The PDK used here is ASAP7 with modified .lib files: the timing, capacitance and power values were changed, while the .lef, .gds and wire RC files are unchanged. All results below are for the modified .lib, and differ from what the original PDK gives.

`src/rtl/mul_accumulator.sv`:
```
// mul_accumulator: sums a programmed number of 8-bit unsigned products into an
// ACC_WIDTH-bit result, then offers that result on a valid/ready output port.
// Overflow either clamps to all-ones (SATURATE=1) or wraps (SATURATE=0); any
// carry out of the accumulator during a run sets a sticky overflow flag.
//
// state | meaning
// IDLE  | waiting for start; result of the previous run still visible
// ACC   | accepting product beats until the beat counter reaches zero
// DONE  | result offered on res_valid until res_ready
module mul_accumulator #(
    parameter int ACC_WIDTH = 16,
    parameter bit SATURATE  = 1'b1
) (
    input  logic                 clk,
    input  logic                 rst,
    input  logic                 start,
    input  logic [7:0]           len,
    input  logic                 in_valid,
    output logic                 in_ready,
    input  logic [7:0]           in_data,
    output logic                 res_valid,
    input  logic                 res_ready,
    output logic [ACC_WIDTH-1:0] res_data,
    output logic                 res_ovf,
    output logic                 busy
);

    localparam logic [1:0] ST_IDLE = 2'd0;
    localparam logic [1:0] ST_ACC  = 2'd1;
    localparam logic [1:0] ST_DONE = 2'd2;

    logic [1:0]           state_q, state_d;
    logic [8:0]           cnt_q, cnt_d;
    logic [ACC_WIDTH-1:0] acc_q, acc_d;
    logic                 ovf_q, ovf_d;
    logic                 in_ready_q, in_ready_d;
    logic                 res_valid_q, res_valid_d;
    logic                 busy_q, busy_d;

    logic [ACC_WIDTH:0]   sum;
    logic                 beat;

    // Next-state, accumulate and registered-output decode.
    always_comb begin
        state_d = state_q;
        cnt_d   = cnt_q;
        acc_d   = acc_q;
        ovf_d   = ovf_q;
        beat    = in_valid & in_ready_q;
        // One extra bit so the carry out flags overflow.
        sum     = {1'b0, acc_q} + {{(ACC_WIDTH - 7){1'b0}}, in_data};

        case (state_q)
            ST_IDLE: begin
                if (start) begin
                    acc_d   = '0;
                    ovf_d   = 1'b0;
                    cnt_d   = (len == 8'd0) ? 9'd256 : {1'b0, len};
                    state_d = ST_ACC;
                end
            end
            ST_ACC: begin
                if (beat) begin
                    cnt_d = cnt_q - 9'd1;
                    if (sum[ACC_WIDTH]) begin
                        ovf_d = 1'b1;
                        acc_d = SATURATE ? {ACC_WIDTH{1'b1}} : sum[ACC_WIDTH-1:0];
                    end else begin
                        acc_d = sum[ACC_WIDTH-1:0];
                    end
                    if (cnt_q == 9'd1) begin
                        state_d = ST_DONE;
                    end
                end
            end
            ST_DONE: begin
                if (res_ready) begin
                    state_d = ST_IDLE;
                end
            end
            default: begin
                state_d = ST_IDLE;
            end
        endcase

        // Handshake outputs are registered copies of the next state so no
        // input reaches an output combinationally.
        in_ready_d  = (state_d == ST_ACC);
        res_valid_d = (state_d == ST_DONE);
        busy_d      = (state_d != ST_IDLE);
    end

    // State and datapath registers with asynchronous reset.
    always_ff @(posedge clk or posedge rst) begin
        if (rst) begin
            state_q     <= ST_IDLE;
            cnt_q       <= 9'd0;
            acc_q       <= '0;
            ovf_q       <= 1'b0;
            in_ready_q  <= 1'b0;
            res_valid_q <= 1'b0;
            busy_q      <= 1'b0;
        end else begin
            state_q     <= state_d;
            cnt_q       <= cnt_d;
            acc_q       <= acc_d;
            ovf_q       <= ovf_d;
            in_ready_q  <= in_ready_d;
            res_valid_q <= res_valid_d;
            busy_q      <= busy_d;
        end
    end

    assign in_ready  = in_ready_q;
    assign res_valid = res_valid_q;
    assign res_data  = acc_q;
    assign res_ovf   = ovf_q;
    assign busy      = busy_q;

endmodule
```
`config.mk`:
```
export PLATFORM = asap7
export DESIGN_NAME = mul_accumulator
export DESIGN_NICKNAME = d
export VERILOG_FILES = /design/src/rtl/mul_accumulator.sv
export SDC_FILE = /design/constraint.sdc
export NUM_CORES = 1
export LEC_CHECK = 0
export ABC_AREA = 1
export BC_NLDM_LIB_FILES = /design/modified/asap7sc7p5t_AO_RVT_FF_nldm_211120.lib /design/modified/asap7sc7p5t_INVBUF_RVT_FF_nldm_220122.lib /design/modified/asap7sc7p5t_OA_RVT_FF_nldm_211120.lib /design/modified/asap7sc7p5t_SIMPLE_RVT_FF_nldm_211120.lib /design/modified/asap7sc7p5t_SEQ_RVT_FF_nldm_220123.lib
export BUFFER_PORTS_ARGS = -buffer_cell BUFx2_ASAP7_75t_R
export CAP_MARGIN = 20
export CELL_PAD_IN_SITES_DETAIL_PLACEMENT = 1
export CELL_PAD_IN_SITES_GLOBAL_PLACEMENT = 2
export CORE_MARGIN = 3
export CORE_UTILIZATION = 40
export CORNER = BC
export CTS_CLUSTER_DIAMETER = 30
export DETAILED_ROUTE_END_ITERATION = 7
export GPL_ROUTABILITY_DRIVEN = 0
export HOLD_SLACK_MARGIN = 10.0
export PLACE_DENSITY_LB_ADDON = 0.1
export SLEW_MARGIN = 20
export SYNTH_ARGS = -nofsm -noshare
export SYNTH_HDL_FRONTEND = slang
export SYNTH_SLANG_ARGS = --single-unit
```
`constraint.sdc`:
```
# times in ps, capacitances in fF
create_clock -name clk -period 260 [get_ports clk]
set_input_delay 52 -clock clk [delete_from_list [all_inputs] [get_ports clk]]
set_output_delay 52 -clock clk [all_outputs]
set_load 5 [all_outputs]
```
`asap7_excerpts/config.mk`:
```
# Some lines of asap7/config.mk
# A value set with ?= is a default, which the design's own settings replace.
export DONT_USE_CELLS          = *x1p*_ASAP7* *xp*_ASAP7*
export DONT_USE_CELLS          += SDF* ICG*
export PLACE_DENSITY ?= 0.60
export MIN_ROUTING_LAYER       ?= M2
export MIN_CLK_ROUTING_LAYER   ?= M4
export MAX_ROUTING_LAYER       ?= M7
```
`asap7_excerpts/tech.lef`:
```
# Some lines of asap7/lef/asap7_tech_1x_201209.lef
LAYER M1
  TYPE ROUTING ;
  DIRECTION VERTICAL ;
  PITCH 0.036 ;
  WIDTH 0.018 ;
END M1
LAYER M2
  TYPE ROUTING ;
  DIRECTION HORIZONTAL ;
  WIDTH 0.018 ;
  PITCH 0.045 0.036 ;
END M2
LAYER M3
  TYPE ROUTING ;
  DIRECTION VERTICAL ;
  PITCH 0.036 ;
  WIDTH 0.018 ;
END M3
LAYER M4
  TYPE ROUTING ;
  DIRECTION HORIZONTAL ;
  PITCH 0.048 ;
  WIDTH 0.024 ;
END M4
LAYER M5
  TYPE ROUTING ;
  DIRECTION VERTICAL ;
  PITCH 0.048 ;
  WIDTH 0.024 ;
END M5
LAYER M6
  TYPE ROUTING ;
  DIRECTION HORIZONTAL ;
  PITCH 0.064 ;
  WIDTH 0.032 ;
END M6
LAYER M7
  TYPE ROUTING ;
  DIRECTION VERTICAL ;
  PITCH 0.064 ;
  WIDTH 0.032 ;
  TYPE ROUTING ;
  DIRECTION VERTICAL ;
END M7
# Some lines of asap7/lef/asap7sc7p5t_28_R_1x_220121a.lef
SITE asap7sc7p5t
  CLASS CORE ;
  SIZE 0.054 BY 0.270 ;
END asap7sc7p5t
```
`asap7_excerpts/setRC.tcl`:
```
# Some lines of asap7/setRC.tcl
# Resistance in kohm and capacitance in fF, per um of wire. Final timing uses extracted values instead.
set_layer_rc -layer M2 -resistance 4.62311E-02 -capacitance 1.84542E-01
set_layer_rc -layer M3 -resistance 3.63251E-02 -capacitance 1.53955E-01
set_layer_rc -layer M4 -resistance 2.03083E-02 -capacitance 1.89434E-01
set_layer_rc -layer M5 -resistance 1.93005E-02 -capacitance 1.71593E-01
set_layer_rc -layer M6 -resistance 1.18619E-02 -capacitance 1.76146E-01
set_layer_rc -layer M7 -resistance 1.25311E-02 -capacitance 1.47030E-01
set_wire_rc -signal -resistance 3.23151E-02 -capacitance 1.73323E-01
set_wire_rc -clock -resistance 5.13971E-02 -capacitance 1.44549E-01
```
`asap7_excerpts/modified/cells.lib`:
```
/* modified .lib: these are not the original PDK's values */
/* An excerpt, not the whole library; the values are the modified ones that the flow read. It holds,
   for a selection of cell families, the type with the most instances after synthesis of run 1. It
   also covers part of the worst setup path after synthesis of run 1. Delay tables are given for
   some arcs of that path, cut to the rows and columns near its slews and loads. Where several
   tables fit an arc's edges, the slowest sets its delay; tables that set no delay on this path are
   left out. The other tables are samples, cut to their first index points. All files have the units
   and conditions of the first. Everything else is left out. */
/* /design/modified/asap7sc7p5t_AO_RVT_FF_nldm_211120.lib (modified) */
library (asap7sc7p5t_AO_RVT_FF_nldm_211120) {
  delay_model : table_lookup;
  capacitive_load_unit (1,ff);
  leakage_power_unit : "1pW";
  time_unit : "1ps";
  voltage_unit : "1V";
  nom_voltage : 0.77;
  lu_table_template (delay_template_7x7_x1) {
    variable_1 : input_net_transition;
    variable_2 : total_output_net_capacitance;
  }
  cell (AO21x1_ASAP7_75t_R) {
    area : 0.08748;
    leakage_power () {
      value : 68.8927;
    }
    pin (Y) {
      direction : output;
      function : "(A1 * A2) + (B)";
      max_capacitance : 46.08;
      timing () {
        related_pin : "A1";
        timing_sense : positive_unate;
        timing_type : combinational;
        cell_rise (delay_template_7x7_x1) {
          index_1 ("5, 10");
          index_2 ("0.72, 1.44, 2.88");
          values ( \
            "12.9208, 15.3044, 19.5738", \
            "13.8408, 16.2283, 20.492" \
          );
        }
      }
    }
    pin (A1) {
      direction : input;
      capacitance : 0.644808;
    }
    pin (A2) {
      direction : input;
      capacitance : 0.65954;
    }
    pin (B) {
      direction : input;
      capacitance : 0.659842;
    }
  }
}
/* /design/modified/asap7sc7p5t_INVBUF_RVT_FF_nldm_220122.lib (modified) */
library (asap7sc7p5t_INVBUF_RVT_FF_nldm_211120) {
  lu_table_template (delay_template_7x7_x1) {
    variable_1 : input_net_transition;
    variable_2 : total_output_net_capacitance;
  }
  cell (BUFx6f_ASAP7_75t_R) {
    area : 0.1458;
    leakage_power () {
      value : 195.697;
    }
    pin (Y) {
      direction : output;
      function : "A";
      max_capacitance : 184.32;
      timing () {
        related_pin : "A";
        timing_sense : positive_unate;
        timing_type : combinational;
        cell_rise (delay_template_7x7_x1) {
          index_1 ("5, 10");
          index_2 ("2.88, 5.76, 11.52");
          values ( \
            "11.1796, 12.8783, 15.8158", \
            "12.7552, 14.4453, 17.3573" \
          );
        }
      }
    }
    pin (A) {
      direction : input;
      capacitance : 1.43981;
    }
  }
  cell (INVx1_ASAP7_75t_R) {
    area : 0.04374;
    leakage_power () {
      value : 21.8529;
    }
    pin (Y) {
      direction : output;
      function : "!A";
      max_capacitance : 46.08;
      timing () {
        related_pin : "A";
        timing_sense : negative_unate;
        timing_type : combinational;
        cell_fall (delay_template_7x7_x1) {
          index_1 ("5, 10, 20, 40");
          index_2 ("1.44, 2.88");
          values ( \
            "4.40137, 6.71325", \
            "5.47633, 7.84509", \
            "7.01054, 9.90764", \
            "8.98152, 12.8991" \
          );
        }
      }
    }
    pin (A) {
      direction : input;
      capacitance : 0.738413;
    }
  }
}
/* /design/modified/asap7sc7p5t_OA_RVT_FF_nldm_211120.lib (modified) */
library (asap7sc7p5t_OA_RVT_FF_nldm_211120) {
  lu_table_template (delay_template_7x7_x1) {
    variable_1 : input_net_transition;
    variable_2 : total_output_net_capacitance;
  }
  power_lut_template (power_template_7x7_x1) {
    variable_1 : input_transition_time;
    variable_2 : total_output_net_capacitance;
  }
  cell (OAI21x1_ASAP7_75t_R) {
    area : 0.11664;
    leakage_power () {
      value : 84.2486;
    }
    pin (Y) {
      direction : output;
      function : "(!A1 * !A2) + (!B)";
      max_capacitance : 46.08;
      timing () {
        related_pin : "B";
        timing_sense : negative_unate;
        timing_type : combinational;
        when : "(!A1 * A2)";
        cell_rise (delay_template_7x7_x1) {
          index_1 ("5, 10, 20");
          index_2 ("0.72, 1.44");
          values ( \
            "2.75433, 3.38193", \
            "3.51992, 4.31727", \
            "4.58062, 5.66516" \
          );
        }
      }
      internal_power () {
        related_pin : "B";
        when : "(!A1 * A2)";
        rise_power (power_template_7x7_x1) {
          index_1 ("5, 10, 20");
          index_2 ("0.72, 1.44");
          values ( \
            "0.372115, 0.37931", \
            "0.363494, 0.367836", \
            "0.363597, 0.366892" \
          );
        }
      }
    }
    pin (A1) {
      direction : input;
      capacitance : 1.68533;
    }
    pin (A2) {
      direction : input;
      capacitance : 1.46733;
    }
    pin (B) {
      direction : input;
      capacitance : 1.87529;
    }
  }
}
/* /design/modified/asap7sc7p5t_SIMPLE_RVT_FF_nldm_211120.lib (modified) */
library (asap7sc7p5t_SIMPLE_RVT_FF_nldm_250407) {
  lu_table_template (delay_template_7x7) {
    variable_1 : input_net_transition;
    variable_2 : total_output_net_capacitance;
  }
  power_lut_template (power_template_7x7) {
    variable_1 : input_transition_time;
    variable_2 : total_output_net_capacitance;
  }
  cell (AND3x1_ASAP7_75t_R) {
    area : 0.08748;
    cell_leakage_power : 45.7824;
    leakage_power () {
      value : 45.7824;
    }
    pin (Y) {
      direction : output;
      function : "(A * B * C)";
      max_capacitance : 46.08;
    }
    pin (A) {
      direction : input;
      capacitance : 0.77092;
    }
    pin (B) {
      direction : input;
      capacitance : 0.722687;
    }
    pin (C) {
      direction : input;
      capacitance : 0.761592;
    }
  }
  cell (AND3x4_ASAP7_75t_R) {
    area : 0.20412;
    pin (Y) {
      direction : output;
      function : "(A * B * C)";
      max_capacitance : 184.32;
      timing () {
        related_pin : "C";
        timing_sense : positive_unate;
        timing_type : combinational;
        cell_rise (delay_template_7x7) {
          index_1 ("40, 80, 160");
          index_2 ("2.88, 5.76");
          values ( \
            "19.0712, 21.359", \
            "21.1557, 23.4965", \
            "23.6054, 26.0596" \
          );
        }
      }
    }
    pin (A) {
      direction : input;
      capacitance : 1.28061;
    }
    pin (B) {
      direction : input;
      capacitance : 1.22804;
    }
    pin (C) {
      direction : input;
      capacitance : 1.2699;
    }
  }
  cell (FAx1_ASAP7_75t_R) {
    area : 0.20412;
    cell_leakage_power : 71.2607;
    leakage_power () {
      value : 71.2607;
    }
    pin (CON) {
      direction : output;
      function : "(!A * !B) + (!A * !CI) + (!B * !CI)";
      max_capacitance : 46.08;
      timing () {
        related_pin : "CI";
        timing_sense : negative_unate;
        timing_type : combinational;
        when : "(!A * B)";
        cell_rise (delay_template_7x7) {
          index_1 ("5, 10, 20");
          index_2 ("2.88, 5.76");
          values ( \
            "21.189, 33.8839", \
            "22.4681, 35.2035", \
            "25.0794, 37.8613" \
          );
        }
      }
    }
    pin (SN) {
      direction : output;
      function : "(A * B * !CI) + (A * !B * CI) + (!A * B * CI) + (!A * !B * !CI)";
      max_capacitance : 46.08;
    }
    pin (A) {
      direction : input;
      capacitance : 2.32934;
    }
    pin (B) {
      direction : input;
      capacitance : 2.55586;
    }
    pin (CI) {
      direction : input;
      capacitance : 1.88247;
    }
  }
  cell (NAND2x1_ASAP7_75t_R) {
    area : 0.08748;
    cell_leakage_power : 54.0369;
    leakage_power () {
      value : 54.0369;
    }
    pin (Y) {
      direction : output;
      function : "(!A) + (!B)";
      max_capacitance : 46.08;
      timing () {
        related_pin : "A";
        timing_sense : negative_unate;
        timing_type : combinational;
        cell_rise (delay_template_7x7) {
          index_1 ("5, 10");
          index_2 ("0.72, 1.44, 2.88");
          values ( \
            "6.9019, 8.68391, 12.1479", \
            "8.36064, 10.1533, 13.6409" \
          );
        }
      }
    }
    pin (A) {
      direction : input;
      capacitance : 1.11135;
    }
    pin (B) {
      direction : input;
      capacitance : 1.11297;
    }
  }
  cell (NOR2x1_ASAP7_75t_R) {
    area : 0.08748;
    cell_leakage_power : 21.5603;
    leakage_power () {
      value : 21.5603;
    }
    pin (Y) {
      direction : output;
      function : "(!A * !B)";
      max_capacitance : 46.08;
      internal_power () {
        related_pin : "B";
        rise_power (power_template_7x7) {
          index_1 ("5, 10");
          index_2 ("0.72, 1.44, 2.88");
          values ( \
            "0.448738, 0.459109, 0.467449", \
            "0.437208, 0.445808, 0.457142" \
          );
        }
      }
    }
    pin (A) {
      direction : input;
      capacitance : 1.08944;
    }
    pin (B) {
      direction : input;
      capacitance : 1.10419;
    }
  }
  cell (NOR2x2_ASAP7_75t_R) {
    area : 0.1458;
    pin (Y) {
      direction : output;
      function : "(!A * !B)";
      max_capacitance : 92.16;
      timing () {
        related_pin : "B";
        timing_sense : negative_unate;
        timing_type : combinational;
        cell_fall (delay_template_7x7) {
          index_1 ("5, 10, 20, 40");
          index_2 ("2.88, 5.76, 11.52");
          values ( \
            "5.08729, 7.38712, 11.8656", \
            "6.06324, 8.38979, 12.8997", \
            "7.62498, 10.3929, 14.9681", \
            "9.66907, 13.2877, 18.9576" \
          );
        }
      }
    }
    pin (A) {
      direction : input;
      capacitance : 2.10831;
    }
    pin (B) {
      direction : input;
      capacitance : 2.22658;
    }
  }
  cell (OR4x1_ASAP7_75t_R) {
    area : 0.10206;
    cell_leakage_power : 33.4621;
    leakage_power () {
      value : 33.4621;
    }
    pin (Y) {
      direction : output;
      function : "(A) + (B) + (C) + (D)";
      max_capacitance : 46.08;
      timing () {
        related_pin : "A";
        timing_sense : positive_unate;
        timing_type : combinational;
        cell_rise (delay_template_7x7) {
          index_1 ("5, 10, 20");
          index_2 ("0.72, 1.44, 2.88");
          values ( \
            "7.75321, 9.35404, 12.3563", \
            "8.86101, 10.4638, 13.4748", \
            "10.3881, 12.0228, 15.0594" \
          );
        }
      }
    }
    pin (A) {
      direction : input;
      capacitance : 0.663499;
    }
    pin (B) {
      direction : input;
      capacitance : 0.619781;
    }
    pin (C) {
      direction : input;
      capacitance : 0.618457;
    }
    pin (D) {
      direction : input;
      capacitance : 0.636747;
    }
  }
  cell (TIEHIx1_ASAP7_75t_R) {
    area : 0.04374;
    cell_leakage_power : 0.631338;
    leakage_power () {
      value : 0.631338;
    }
    pin (H) {
      direction : output;
      function : "1";
    }
  }
  cell (XOR2x2_ASAP7_75t_R) {
    area : 0.16038;
    cell_leakage_power : 66.2424;
    leakage_power () {
      value : 66.2424;
    }
    pin (Y) {
      direction : output;
      function : "(A * !B) + (!A * B)";
      max_capacitance : 92.16;
      timing () {
        related_pin : "A";
        timing_sense : non_unate;
        timing_type : combinational;
        cell_rise (delay_template_7x7) {
          index_1 ("5, 10, 20");
          index_2 ("1.44, 2.88, 5.76");
          values ( \
            "21.8279, 24.2709, 28.4294", \
            "23.2145, 25.6613, 29.8191", \
            "25.6259, 28.0747, 32.2351" \
          );
        }
      }
    }
    pin (A) {
      direction : input;
      capacitance : 1.15516;
    }
    pin (B) {
      direction : input;
      capacitance : 1.25482;
    }
  }
}
/* /design/modified/asap7sc7p5t_SEQ_RVT_FF_nldm_220123.lib (modified) */
library (asap7sc7p5t_SEQ_RVT_FF_nldm_220123) {
  lu_table_template (delay_template_7x7) {
    variable_1 : input_net_transition;
    variable_2 : total_output_net_capacitance;
  }
  power_lut_template (passive_power_template_7x1) {
    variable_1 : input_transition_time;
  }
  cell (DFFASRHQNx1_ASAP7_75t_R) {
    area : 0.37908;
    leakage_power () {
      value : 148.723;
    }
    pin (QN) {
      direction : output;
      function : "IQN";
      max_capacitance : 46.08;
      timing () {
        related_pin : "CLK";
        timing_sense : non_unate;
        timing_type : rising_edge;
        cell_rise (delay_template_7x7) {
          index_1 ("5, 10");
          index_2 ("0.72, 1.44, 2.88");
          values ( \
            "24.7524, 27.1188, 31.0246", \
            "25.7675, 28.1407, 32.0484" \
          );
        }
      }
    }
    pin (CLK) {
      direction : input;
      capacitance : 0.543404;
      internal_power () {
        when : "(!D * !RESETN * !SETN * !QN)";
        rise_power (passive_power_template_7x1) {
          index_1 ("5, 10, 20");
          values ( \
            "0.24084, 0.237355, 0.23398" \
          );
        }
      }
    }
    pin (D) {
      direction : input;
      capacitance : 0.673303;
    }
    pin (RESETN) {
      direction : input;
      capacitance : 0.867142;
    }
    pin (SETN) {
      direction : input;
      capacitance : 1.25762;
    }
    ff (IQN,IQNN) {
      clear : "!SETN";
      clocked_on : "CLK";
      next_state : "!D";
      preset : "!RESETN";
    }
  }
}
```
The following results are with the modified .lib, not the original.
==> The excerpt's cells in the synthesized netlist of run 1 <==
{ "synth_cells_by_type": {"columns": ["cell_type", "count", "total_area_um2"], "rows": [
  ["NOR2x1", 52, 4.549],
  ["INVx1", 48, 2.100],
  ["OAI21x1", 36, 4.199],
  ["DFFASRHQNx1", 29, 10.993],
  ["NAND2x1", 16, 1.400],
  ["AND3x1", 13, 1.137],
  ["NOR2x2", 12, 1.750],
  ["AO21x1", 9, 0.787],
  ["XOR2x2", 3, 0.481],
  ["BUFx6f", 3, 0.437],
  ["OR4x1", 3, 0.306],
  ["AND3x4", 2, 0.408],
  ["FAx1", 1, 0.204],
  ["TIEHIx1", 1, 0.044],
  ["other types (19)", 77, 8.238],
  ["total", 305, 37.033]
]} }

==> Worst setup path after synthesis of run 1, arc by arc <==
No wires, ideal clock.
{ "synth_path_start": {"path_type": "input port to flip-flop", "input_arrival_ps": 52.0} }
{ "synth_path_arcs": {"columns": ["cell_type", "pins", "edges", "input_transition_ps", "output_load_fF", "arc_delay_ps", "t_out_ps"], "rows": [
  ["INVx1", "A to Y", "rise to fall", 0.0, 2.22, 4.5, 56.5],
  ["NOR2x1", "B to Y", "fall to rise", 7.9, 1.79, 6.4, 63.0],
  ["INVx1", "A to Y", "rise to fall", 10.0, 2.63, 7.4, 70.4],
  ["FAx1", "CI to CON", "fall to rise", 10.3, 2.97, 22.9, 93.3],
  ["AND3x4", "C to Y", "rise to rise", 42.1, 3.69, 19.8, 113.2],
  ["NOR2x2", "B to Y", "rise to fall", 9.2, 4.34, 7.1, 120.3],
  ["NOR2x2", "B to Y", "fall to rise", 10.9, 3.79, 7.3, 127.5],
  ["NOR2x2", "B to Y", "rise to fall", 10.2, 6.89, 9.3, 136.8],
  ["NOR2x2", "B to Y", "fall to rise", 15.1, 7.00, 11.0, 147.8],
  ["INVx5", "A to Y", "rise to fall", 16.8, 11.79, 8.3, 156.1],
  ["OAI21x1", "B to Y", "fall to rise", 10.8, 1.10, 4.0, 160.1],
  ["NOR2x1", "B to Y", "rise to fall", 10.5, 1.43, 6.0, 166.2],
  ["INVx2", "A to Y", "fall to rise", 8.5, 0.67, 3.3, 169.4]
]} }
{ "synth_capture": {"arrival_time_ps": 169.4, "required_ps": 250.4, "path_slack_ps": 81.0} }

The following results are with the modified .lib, not the original.
==> flow_metrics.py, run 1 <==
metrics = {
    "status": {
        "outcome": "complete, no violations",
    },
    "floorplan": {
        "initial_core_util": 0.422,
        "die_h_um": 15.6,
        "rows": 34,
        "die-area_um2": 244,
        "dieWidth_um": 15.6,
        "core_um2": 87.7,
        "ios": 41,
    },
    "drt": {
        "highest_layer": "M5",
        "drt_iter0_markers": 51,
        "firstDrtPassIters": 2,
        "vias_per_cell": 6.05,
        "route.vias.total": 2694,
        "m4_length_um": 62,
        "drt-m2-wl_um": 364,
        "avgRoutedWirePerCell_um": 1.91,
        "wl_m3_um": 385,
        "final_antenna_net_count": 0,
        "routed_wl_um": 850,
        "remaining_drc_errors": 0,
    },
    "finish": {
        "syn_to_final_growth_pct": 16.9,
        "utilization": 0.494,
        "diodes": 0,
        "fin_nets": 399,
        "final_layout_size_suffix_gt1_frac": 0.308,
    },
    "sta": {
        "final.setup.tns_ps": 0,
        "tightest_slew_ps": 143,
        "finalMaxSlewViolations": 0,
        "setup_viol": 0,
        "fmax_ghz": 5.38,
        "worst_clock_skew_ps": 3.50,
        "rsz0062_at_grt": "false",
        "slew_headroom": 0.553,
        "whs_ps": 22.5,
        "hold_viol": 0,
        "period_share": 0.715,
        "period_needed_ps": 186,
    },
    "grt": {
        "grt_pass1_wl_um": 1360,
        "grt_use_total": 0.0430,
        "grt_pass1_vias": 2619,
        "grt_max_degree": 30,
        "overflow": 0,
    },
    "placement": {
        "io_buffers": 40,
        "dp_hpwl_um": 731,
    },
    "synth": {
        "syn_inst": 305,
        "synth.area.top_cells": "DFFASRHQNx1 (30%), NOR2x1 (12%), OAI21x1 (11%), INVx1 (5.7%), NOR2x2 (4.7%)",
        "yosysTopAreaCell": "DFFASRHQNx1",
        "yosysTopAreaCellShare": 0.297,
        "synth.avg_cell_area_um2": 0.121,
        "synth_seq_cells": 29,
        "synth_area_um2": 37.0,
        "synth_cell_types": 33,
        "yosysSeqAreaShare": 0.297,
        "synth_warnings": 1,
    },
    "pwr": {
        "peakVddDrop_v": 0.00485,
        "power.density_nw_per_um2": 30400,
        "p_leak_uw": 0.0161,
    },
    "critical_path": {
        "worstReg2RegStart": "state_q[0]",
        "crit_path_top_delay_cell": "DFFASRHQNx1",
        "worstSetupStartpoint": "state_q[0]",
        "path_class": "reg2reg",
        "crit_chain": "INVx2, AND3x4, BUFx3, AND3x1, INVx1, NOR2x2, INVx5, OAI21x1, NOR2x1, INVx2",
        "slowest_delay_ps": 38,
        "crit_required_ps": 287,
        "worstPathArrival_ps": 213,
        "start_kind": "flop",
        "r2r_slack_ps": 74,
        "worst_path_most_repeated_cell": "INVx2",
        "critical_path.endpoint_type": "flop",
        "critical_path_peak_fanout": 11,
    },
    "clocking": {
        "cts_hold_buf": 0,
        "clockBufferDepth": 2,
        "htreeDepth": 2,
        "cts_root_buffer": "BUFx2",
        "clkSlewWorstSetupHoldPaths_ps": 20,
        "cts.sinks": 29,
        "cts_buffers": 5,
        "clock_latency_ps": 37,
        "cts_tree": "built",
        "cts_setup_buffers": 0,
        "cts_resized": 0,
    },
    "hold_path": {
        "hold_path_class": "in2reg",
        "hold_start": "res_ready",
    },
    "run": {
        "maxCapViolations": 0,
    },
}
cell usage after synthesis:
master / n
AND4x1: 3
NOR3x1: 2
AO21x2: 2
OR2x2: 2
INVx2: 11
XOR2x2: 3
AND3x1: 13
NAND2x2: 4
INVx3: 2
OAI21x1: 36
OA21x2: 10
BUFx4f: 1
OR4x1: 3
NOR2x2: 12
BUFx3: 1
AO22x1: 3
DFFASRHQNx1: 29
BUFx6f: 3
OAI22x1: 7
AND2x2: 11
NOR2x1: 52
AOI22x1: 1
FAx1: 1
AOI21x1: 8
AND3x4: 2
OA211x2: 2
AND5x1: 1
AO21x1: 9
TIEHIx1: 1
NAND2x1: 16
INVx1: 48
INVx5: 1
OA22x2: 5
layout by cell type, fill, tap and decap left out, types with 4 or more instances in the layout:
| cell type | netlist | layout |
|---|---|---|
| OA22x2 | 5 | 5 |
| AND2x2 | 11 | 11 |
| AO21x1 | 9 | 9 |
| OAI22x1 | 7 | 7 |
| INVx2 | 11 | 11 |
| OA21x2 | 10 | 10 |
| NOR2x2 | 12 | 12 |
| DFFASRHQNx1 | 29 | 29 |
| NAND2x1 | 16 | 16 |
| INVx1 | 48 | 48 |
| NAND2x2 | 4 | 4 |
| BUFx2 | 0 | 46 |
| AOI21x1 | 8 | 8 |
| TIEHIx1 | 1 | 29 |
| OAI21x1 | 36 | 36 |
| AND3x1 | 13 | 13 |
| NOR2x1 | 52 | 52 |
worst max-delay path, delay by kind of cell, from the launching register on:
kind,cells,cell delay (ps)
buffers and inverters,5,66
flip-flops,1,38
AO/OA/AOI/OAI,1,5
AND/OR/NAND/NOR,4,59
kinds of logic (layout without fill, tap and decap cells):
| kind of cell | Yosys count | after routing | synth area share |
|---|---|---|---|
| xor+xnor | 3 | 3 | 0.0130 |
| compound gates | 83 | 83 | 0.261 |
| flops | 29 | 29 | 0.297 |
| other cells | 1 | 29 | 0.00118 |
| simple gates | 121 | 121 | 0.324 |
| buf+inv | 67 | 111 | 0.0980 |
| fa+ha+maj | 1 | 1 | 0.00551 |
worst paths after layout:
check                                    to  cells past startpoint
worst max-delay path            res_data[6]                     10
worst min register to register     cnt_q[2]                      1
max in group asynchronous          cnt_q[4]                      2
worst min-delay path              res_valid                      2
worst max register to register  res_data[6]                     10
min in group asynchronous              busy                      2
stage by stage:
step           std cells  instance area [um^2]  total power [uW]  worst slack (ps)
3_3_place_gp         438                  42.7              1220              61.4
3_5_place_dp         438                  42.7              1220              59.1
4_1_cts              445                  43.3              1330              76.4
5_1_grt              445                  43.3              1380              69.2
2_1_floorplan        333                  38.3              1080              81.0
6_report             445                  43.3              1320              74.0
layer usage:
layer | GRT usage | vias up
M1 | - | 1091
M3 | 0.0793 | 72
M7 | 0 | -
M6 | 0 | 0
M2 | 0.0980 | 1505
M4 | 0.0187 | 26
M5 | 0.0136 | 0
flip-flops by register name, summed over array words and instances (netlist names):
signal     cells
res_data      16
cnt_q          9
busy           1
res_ovf        1
res_valid      1
state_q        1
power breakdown:
part | switching (uW) | leakage (uW) | internal (uW)
registers | 111 | 0.00255 | 194
clock network | 59.1 | 0.000310 | 50.9
logic | 602 | 0.0132 | 300
layout make-up:
cell class | count | area (um^2)
repair buffers | 42 | 3.09
fillers | 659 | 44.4
flip-flops and latches | 29 | 11.0
multi-input cells | 208 | 22.4
well taps | 68 | 1.98
clock buffers | 7 | 0.612
inverters | 62 | 2.99
tie cells | 29 | 1.27
Note: power is estimated with default switching activity, not from simulation.
==> run 2, diff against run 1 <==
Settings changed: CORE_UTILIZATION 40 to 37.
Clock period 260 ps to 190 ps, I/O delays scaled along.
The following results are with the modified .lib, not the original.
==> flow_metrics.py, run 2 (same netlist as run 1, synthesis figures left out) <==
metrics = {
    "clocking": {
        "clock_latency_ps": 38,
        "cts_buffers": 5,
        "htreeDepth": 2,
        "cts_tree": "built",
        "cts_setup_buffers": 0,
        "cts_root_buffer": "BUFx2",
        "clockBufferDepth": 2,
        "cts.sinks": 29,
        "clkSlewWorstSetupHoldPaths_ps": 23,
    },
    "sta": {
        "whs_ps": 12.5,
        "finalMaxSlewViolations": 0,
        "period_needed_ps": 165,
        "period_share": 0.869,
        "hold_viol": 0,
        "worst_clock_skew_ps": 3.42,
        "fmax_ghz": 6.05,
        "final.setup.tns_ps": 0,
        "setup_viol": 0,
        "slew_headroom": 0.742,
        "rsz0062_at_grt": "false",
        "tightest_slew_ps": 82.7,
    },
    "floorplan": {
        "die_h_um": 16.0,
        "initial_core_util": 0.383,
        "die-area_um2": 256,
        "core_um2": 96.6,
        "rows": 36,
        "ios": 41,
        "dieWidth_um": 16.0,
    },
    "critical_path": {
        "path_class": "reg2reg",
        "reg2reg_depth": 12,
        "critical_path.endpoint_type": "flop",
        "crit_required_ps": 219,
        "worstPathArrival_ps": 194,
        "critical_path_peak_fanout": 7,
        "start_kind": "flop",
    },
    "grt": {
        "grt_max_degree": 30,
        "grt_use_total": 0.0422,
        "grt_pass1_vias": 2754,
        "grt_pass1_wl_um": 1410,
        "overflow": 0,
    },
    "drt": {
        "routed_wl_um": 879,
        "m4_length_um": 59,
        "firstDrtPassIters": 3,
        "drt_iter0_markers": 15,
        "avgRoutedWirePerCell_um": 1.93,
        "final_antenna_net_count": 0,
        "route.vias.total": 2723,
        "vias_per_cell": 5.97,
        "wl_m3_um": 437,
        "drt-m2-wl_um": 352,
        "remaining_drc_errors": 0,
    },
    "finish": {
        "utilization": 0.458,
        "syn_to_final_growth_pct": 19.4,
        "largest_register_ffs": 16,
        "final_layout_size_suffix_gt1_frac": 0.320,
        "mostFrequentLayoutCells": "NOR2x1 (52), INVx1 (48), BUFx2 (48), OAI21x1 (36)",
        "fin_nets": 405,
        "nFillCells": 685,
        "diodes": 0,
        "layout_commonest_cell": "NOR2x1",
    },
    "pwr": {
        "p_leak_uw": 0.0166,
        "power.density_nw_per_um2": 42400,
        "peakVddDrop_v": 0.00901,
    },
    "placement": {
        "dp_hpwl_um": 742,
        "io_buffers": 40,
    },
    "hold_path": {
        "holdPathStages": 3,
        "hold_path_class": "in2reg",
    },
    "status": {
        "outcome": "complete, no violations",
    },
    "run": {
        "maxCapViolations": 0,
    },
}
run 2: changes by cell type in the layout (fill, tap and decap cells not counted):
cell    previous run  this run
BUFx12             0         2
BUFx2             46        48
BUFx3              2         6
BUFx8              1         0
run 2: through the flow:
step                cells  area (um^2)  worst slack [ps]  power, uW
floorplan             333         38.3              25.0       1480
global placement      446         43.2              9.12       1680
detailed placement    446         43.2              7.79       1690
CTS                   455         44.1              25.1       1900
global route          456         44.2              15.6       1970
finish                456         44.2              24.8       1880
run 2: layout make-up:
type	count	area, um^2	share of cell area
multi-input cells	208	22.4	0.506
flip-flops and latches	29	11.0	0.249
well taps	72	2.10	0.0475
inverters	62	2.99	0.0676
tie cells	29	1.27	0.0287
repair buffers	48	3.59	0.0811
clock buffers	8	0.904	0.0204
run 2: timing repair:
item / CTS / global route
resized for setup: 0 / 0
hold buffers: 1 / 1
endpoints found under the hold margin: 1 / 1
setup endpoints to repair: 0 / 0
run 2: worst paths after layout:
path | start | to | slack (ps)
setup / recovery | res_data[0] | res_data[6] | 25
hold / removal | len[2] | cnt_q[2] | 13
setup reg to reg | res_data[0] | res_data[6] | 25
hold reg to reg | cnt_q[2] | cnt_q[2] | 28
max in group asynchronous | rst | res_data[6] | 141
min in group asynchronous | rst | busy | 27
run 2: power breakdown:
group	leakage (uW)	internal (uW)	switching (uW)	total [uW]
logic	0.0135	425	830	1260
clock network	0.000538	119	88.6	208
registers	0.00255	265	147	412
total	0.0166	809	1070	1880
run 2: critical path: stages (launching register included):
cell	delay, ps
DFFASRHQNx1	35
NOR2x1	9
INVx1	8
FAx1	24
AND3x4	20
NOR2x2	7
NOR2x2	8
NOR2x2	6
NOR2x2	10
INVx5	9
OAI21x1	5
NOR2x1	7
INVx2	4
run 2: per-layer routing:
metal  vias to the layer above  track usage  part of all wire
M1                        1104            -                 -
M2                        1511       0.0896              0.40
M3                          81       0.0845              0.50
M4                          27       0.0174             0.067
M5                           0       0.0128             0.034
M6                           0            0                 0
M7                           -            0                 0
==> run 3, diff against run 2 <==
Settings changed: ABC_AREA 1 to not set.
The following results are with the modified .lib, not the original.
==> flow_metrics.py, run 3 <==
metrics = {
    "finish": {
        "final_layout_size_suffix_gt1_frac": 0.375,
        "nFillCells": 562,
        "syn_to_final_growth_pct": 28.7,
        "fin_nets": 349,
        "diodes": 0,
        "largest_register_ffs": 16,
        "layout_commonest_cell": "BUFx2",
        "final_area_um2": 39.6,
        "mostFrequentLayoutCells": "BUFx2 (45), INVx1 (33), DFFASRHQNx1 (29), TIEHIx1 (29), AO21x1 (21)",
    },
    "placement": {
        "dp_hpwl_um": 637,
        "io_buffers": 40,
        "placed_area_um2": 38.0,
    },
    "critical_path": {
        "r2r_slack_ps": 0.8,
        "r2r_end": "res_data[15]",
        "reg2reg_depth": 8,
        "critical_path_peak_fanout": 8,
        "critical_path.endpoint_type": "flop",
        "path_class": "reg2reg",
        "crit_required_ps": 220,
        "worstReg2RegStart": "res_data[0]",
        "start_kind": "flop",
        "worstPathArrival_ps": 219,
    },
    "drt": {
        "routed_wl_um": 813,
        "remaining_drc_errors": 0,
        "final_antenna_net_count": 0,
        "firstDrtPassIters": 4,
        "avgRoutedWirePerCell_um": 2.07,
        "route.vias.total": 2604,
        "drt_iter0_markers": 42,
        "vias_per_cell": 6.64,
    },
    "clocking": {
        "clkSlewWorstSetupHoldPaths_ps": 24,
        "clock_latency_ps": 40,
        "cts.sinks": 29,
        "htreeDepth": 2,
        "cts_root_buffer": "BUFx2",
        "cts_tree": "built",
        "cts_buffers": 5,
        "clockBufferDepth": 2,
    },
    "pwr": {
        "finalPower_uw": 1410,
        "p_leak_uw": 0.0156,
        "swShare": 0.462,
        "peakVddDrop_v": 0.00582,
        "power.net_switching_uw": 651,
        "power.density_nw_per_um2": 35600,
        "seq_power_share": 0.256,
        "pwr-share-comb": 0.592,
        "p_int_uw": 759,
        "clockPowerShare": 0.152,
    },
    "sta": {
        "fmax_ghz": 5.28,
        "rsz0062_at_grt": "true",
        "setup_viol": 0,
        "period_needed_ps": 189,
        "finalMaxSlewViolations": 0,
        "slew_headroom": 0.550,
        "hold_viol": 0,
        "worst_clock_skew_ps": 4.17,
        "period_share": 0.996,
        "whs_ps": 14.2,
        "tightest_slew_ps": 144,
        "final.setup.tns_ps": 0,
    },
    "floorplan": {
        "dieWidth_um": 15.1,
        "core_um2": 78.4,
        "ios": 41,
        "die_h_um": 15.1,
        "initial_core_util": 0.393,
        "die-area_um2": 229,
        "rows": 32,
    },
    "synth": {
        "yosysMostFrequentCell": "INVx1",
        "yosysSeqAreaShare": 0.357,
        "yosysTopAreaCellShare": 0.357,
        "synth_seq_cells": 29,
        "synth_warnings": 1,
        "synth_area_um2": 30.8,
        "async_reset_ff_frac": 1.00,
        "synth_cell_types": 34,
        "synthFlopType": "DFFASRHQNx1",
        "synth.area.top_cells": "DFFASRHQNx1 (36%), AO21x1 (6.0%), INVx1 (4.7%), AND3x1 (4.5%), XNOR2x2 (4.2%)",
        "synth.avg_cell_area_um2": 0.130,
        "yosys-top-cells-count": "INVx1 (33), DFFASRHQNx1 (29), AO21x1 (21), AND3x1 (16)",
        "yosysTopAreaCell": "DFFASRHQNx1",
        "syn_inst": 236,
    },
    "grt": {
        "grt_use_total": 0.0431,
        "grt_max_degree": 30,
        "grt_pass1_vias": 2412,
        "grt_pass1_wl_um": 1260,
        "overflow": 0,
    },
    "hold_path": {
        "holdPathEnd": "cnt_q[2]",
        "hold_start": "len[2]",
        "holdPathStages": 3,
        "hold_path_class": "in2reg",
    },
    "run": {
        "maxCapViolations": 0,
    },
    "status": {
        "outcome": "complete, no violations",
    },
}
run 3: cell types whose count changed after synthesis, moves of 7 or more:
cell | before | now
OR3x1 | 0 | 14
NOR2x1 | 52 | 10
INVx2 | 11 | 3
XNOR2x2 | 0 | 8
INVx1 | 48 | 33
AO21x1 | 9 | 21
OA21x2 | 10 | 3
NAND2x1 | 16 | 9
OAI21x1 | 36 | 9
NOR2x2 | 12 | 0
run 3: worst max-delay path by stage:
stage                 from           end  slack [ps]  cells past startpoint
3_5_place_dp    in_data[0]  res_data[15]         -16                      9
6_report       res_data[0]  res_data[15]         0.8                      8
2_1_floorplan  res_data[0]   res_data[1]          -1                      9
5_1_grt        res_data[0]  res_data[15]          -4                      8
4_1_cts        res_data[0]   res_data[8]           1                      9
3_3_place_gp    in_data[0]  res_data[15]         -12                      9
run 3: power groups by stage:
stage | Combinational, uW | Sequential (uW) | Clock (uW)
floorplan | 624 | 349 | 0
global placement | 797 | 366 | 0
detailed placement | 802 | 365 | 0
CTS | 811 | 361 | 217
global route | 874 | 369 | 224
finish | 834 | 361 | 215
run 3: layer usage:
metal  global-route usage  up-vias  wire (um)
M1                      -      985          -
M2                 0.0947     1475        325
M3                 0.0747      119        352
M4                 0.0221       25         82
M5                 0.0201        0         53
M6                      0        0          0
M7                      0        -          0
run 3: layout make-up:
type                    instances  area, um^2  area share
clock buffers                   7       0.831      0.0210
inverters                      37        1.69      0.0427
tie cells                      29        1.27      0.0320
clock inverters                 1      0.0875     0.00221
multi-input cells             162        17.7       0.447
flip-flops and latches         29        11.0       0.277
repair buffers                 63        5.16       0.130
well taps                      64        1.87      0.0471
run 3: cells by family after synthesis:
kind of cell / after synthesis / share of synthesized area
adder cells (fa/ha/maj): 6 / 0.0279
XOR/XNOR: 10 / 0.0521
flip-flops: 29 / 0.357
buffers and inverters: 45 / 0.0748
AND/OR/NAND/NOR: 80 / 0.234
AO/OA/AOI/OAI: 65 / 0.252
other: 1 / 0.00142
run 3: timing repair:
item,4_1_cts,5_1_grt
hold buffers,0,0
endpoints found under the setup margin,9,10
pin swaps,1,13
setup buffers,1,3
cloned,1,0
resized for setup,1,3
run 3: worst max-delay path, stage by stage (launching register included):
cell and delay (ps):
DFFASRHQNx1 33, INVx2 7, BUFx6f 13, AO222x2 28, OA211x2 19, AO221x1 27
MAJx2 28, AOI211x1 12, OR3x1 12
run 3: through the flow:
stage / utilization / setup slack [ps] / instances
3_3_place_gp: 0.485 / -12.4 / 379
6_report: 0.506 / 0.771 / 392
4_1_cts: 0.500 / 1.13 / 389
2_1_floorplan: - / -1.04 / 264
5_1_grt: 0.506 / -4.09 / 392
3_5_place_dp: 0.485 / -16.4 / 379
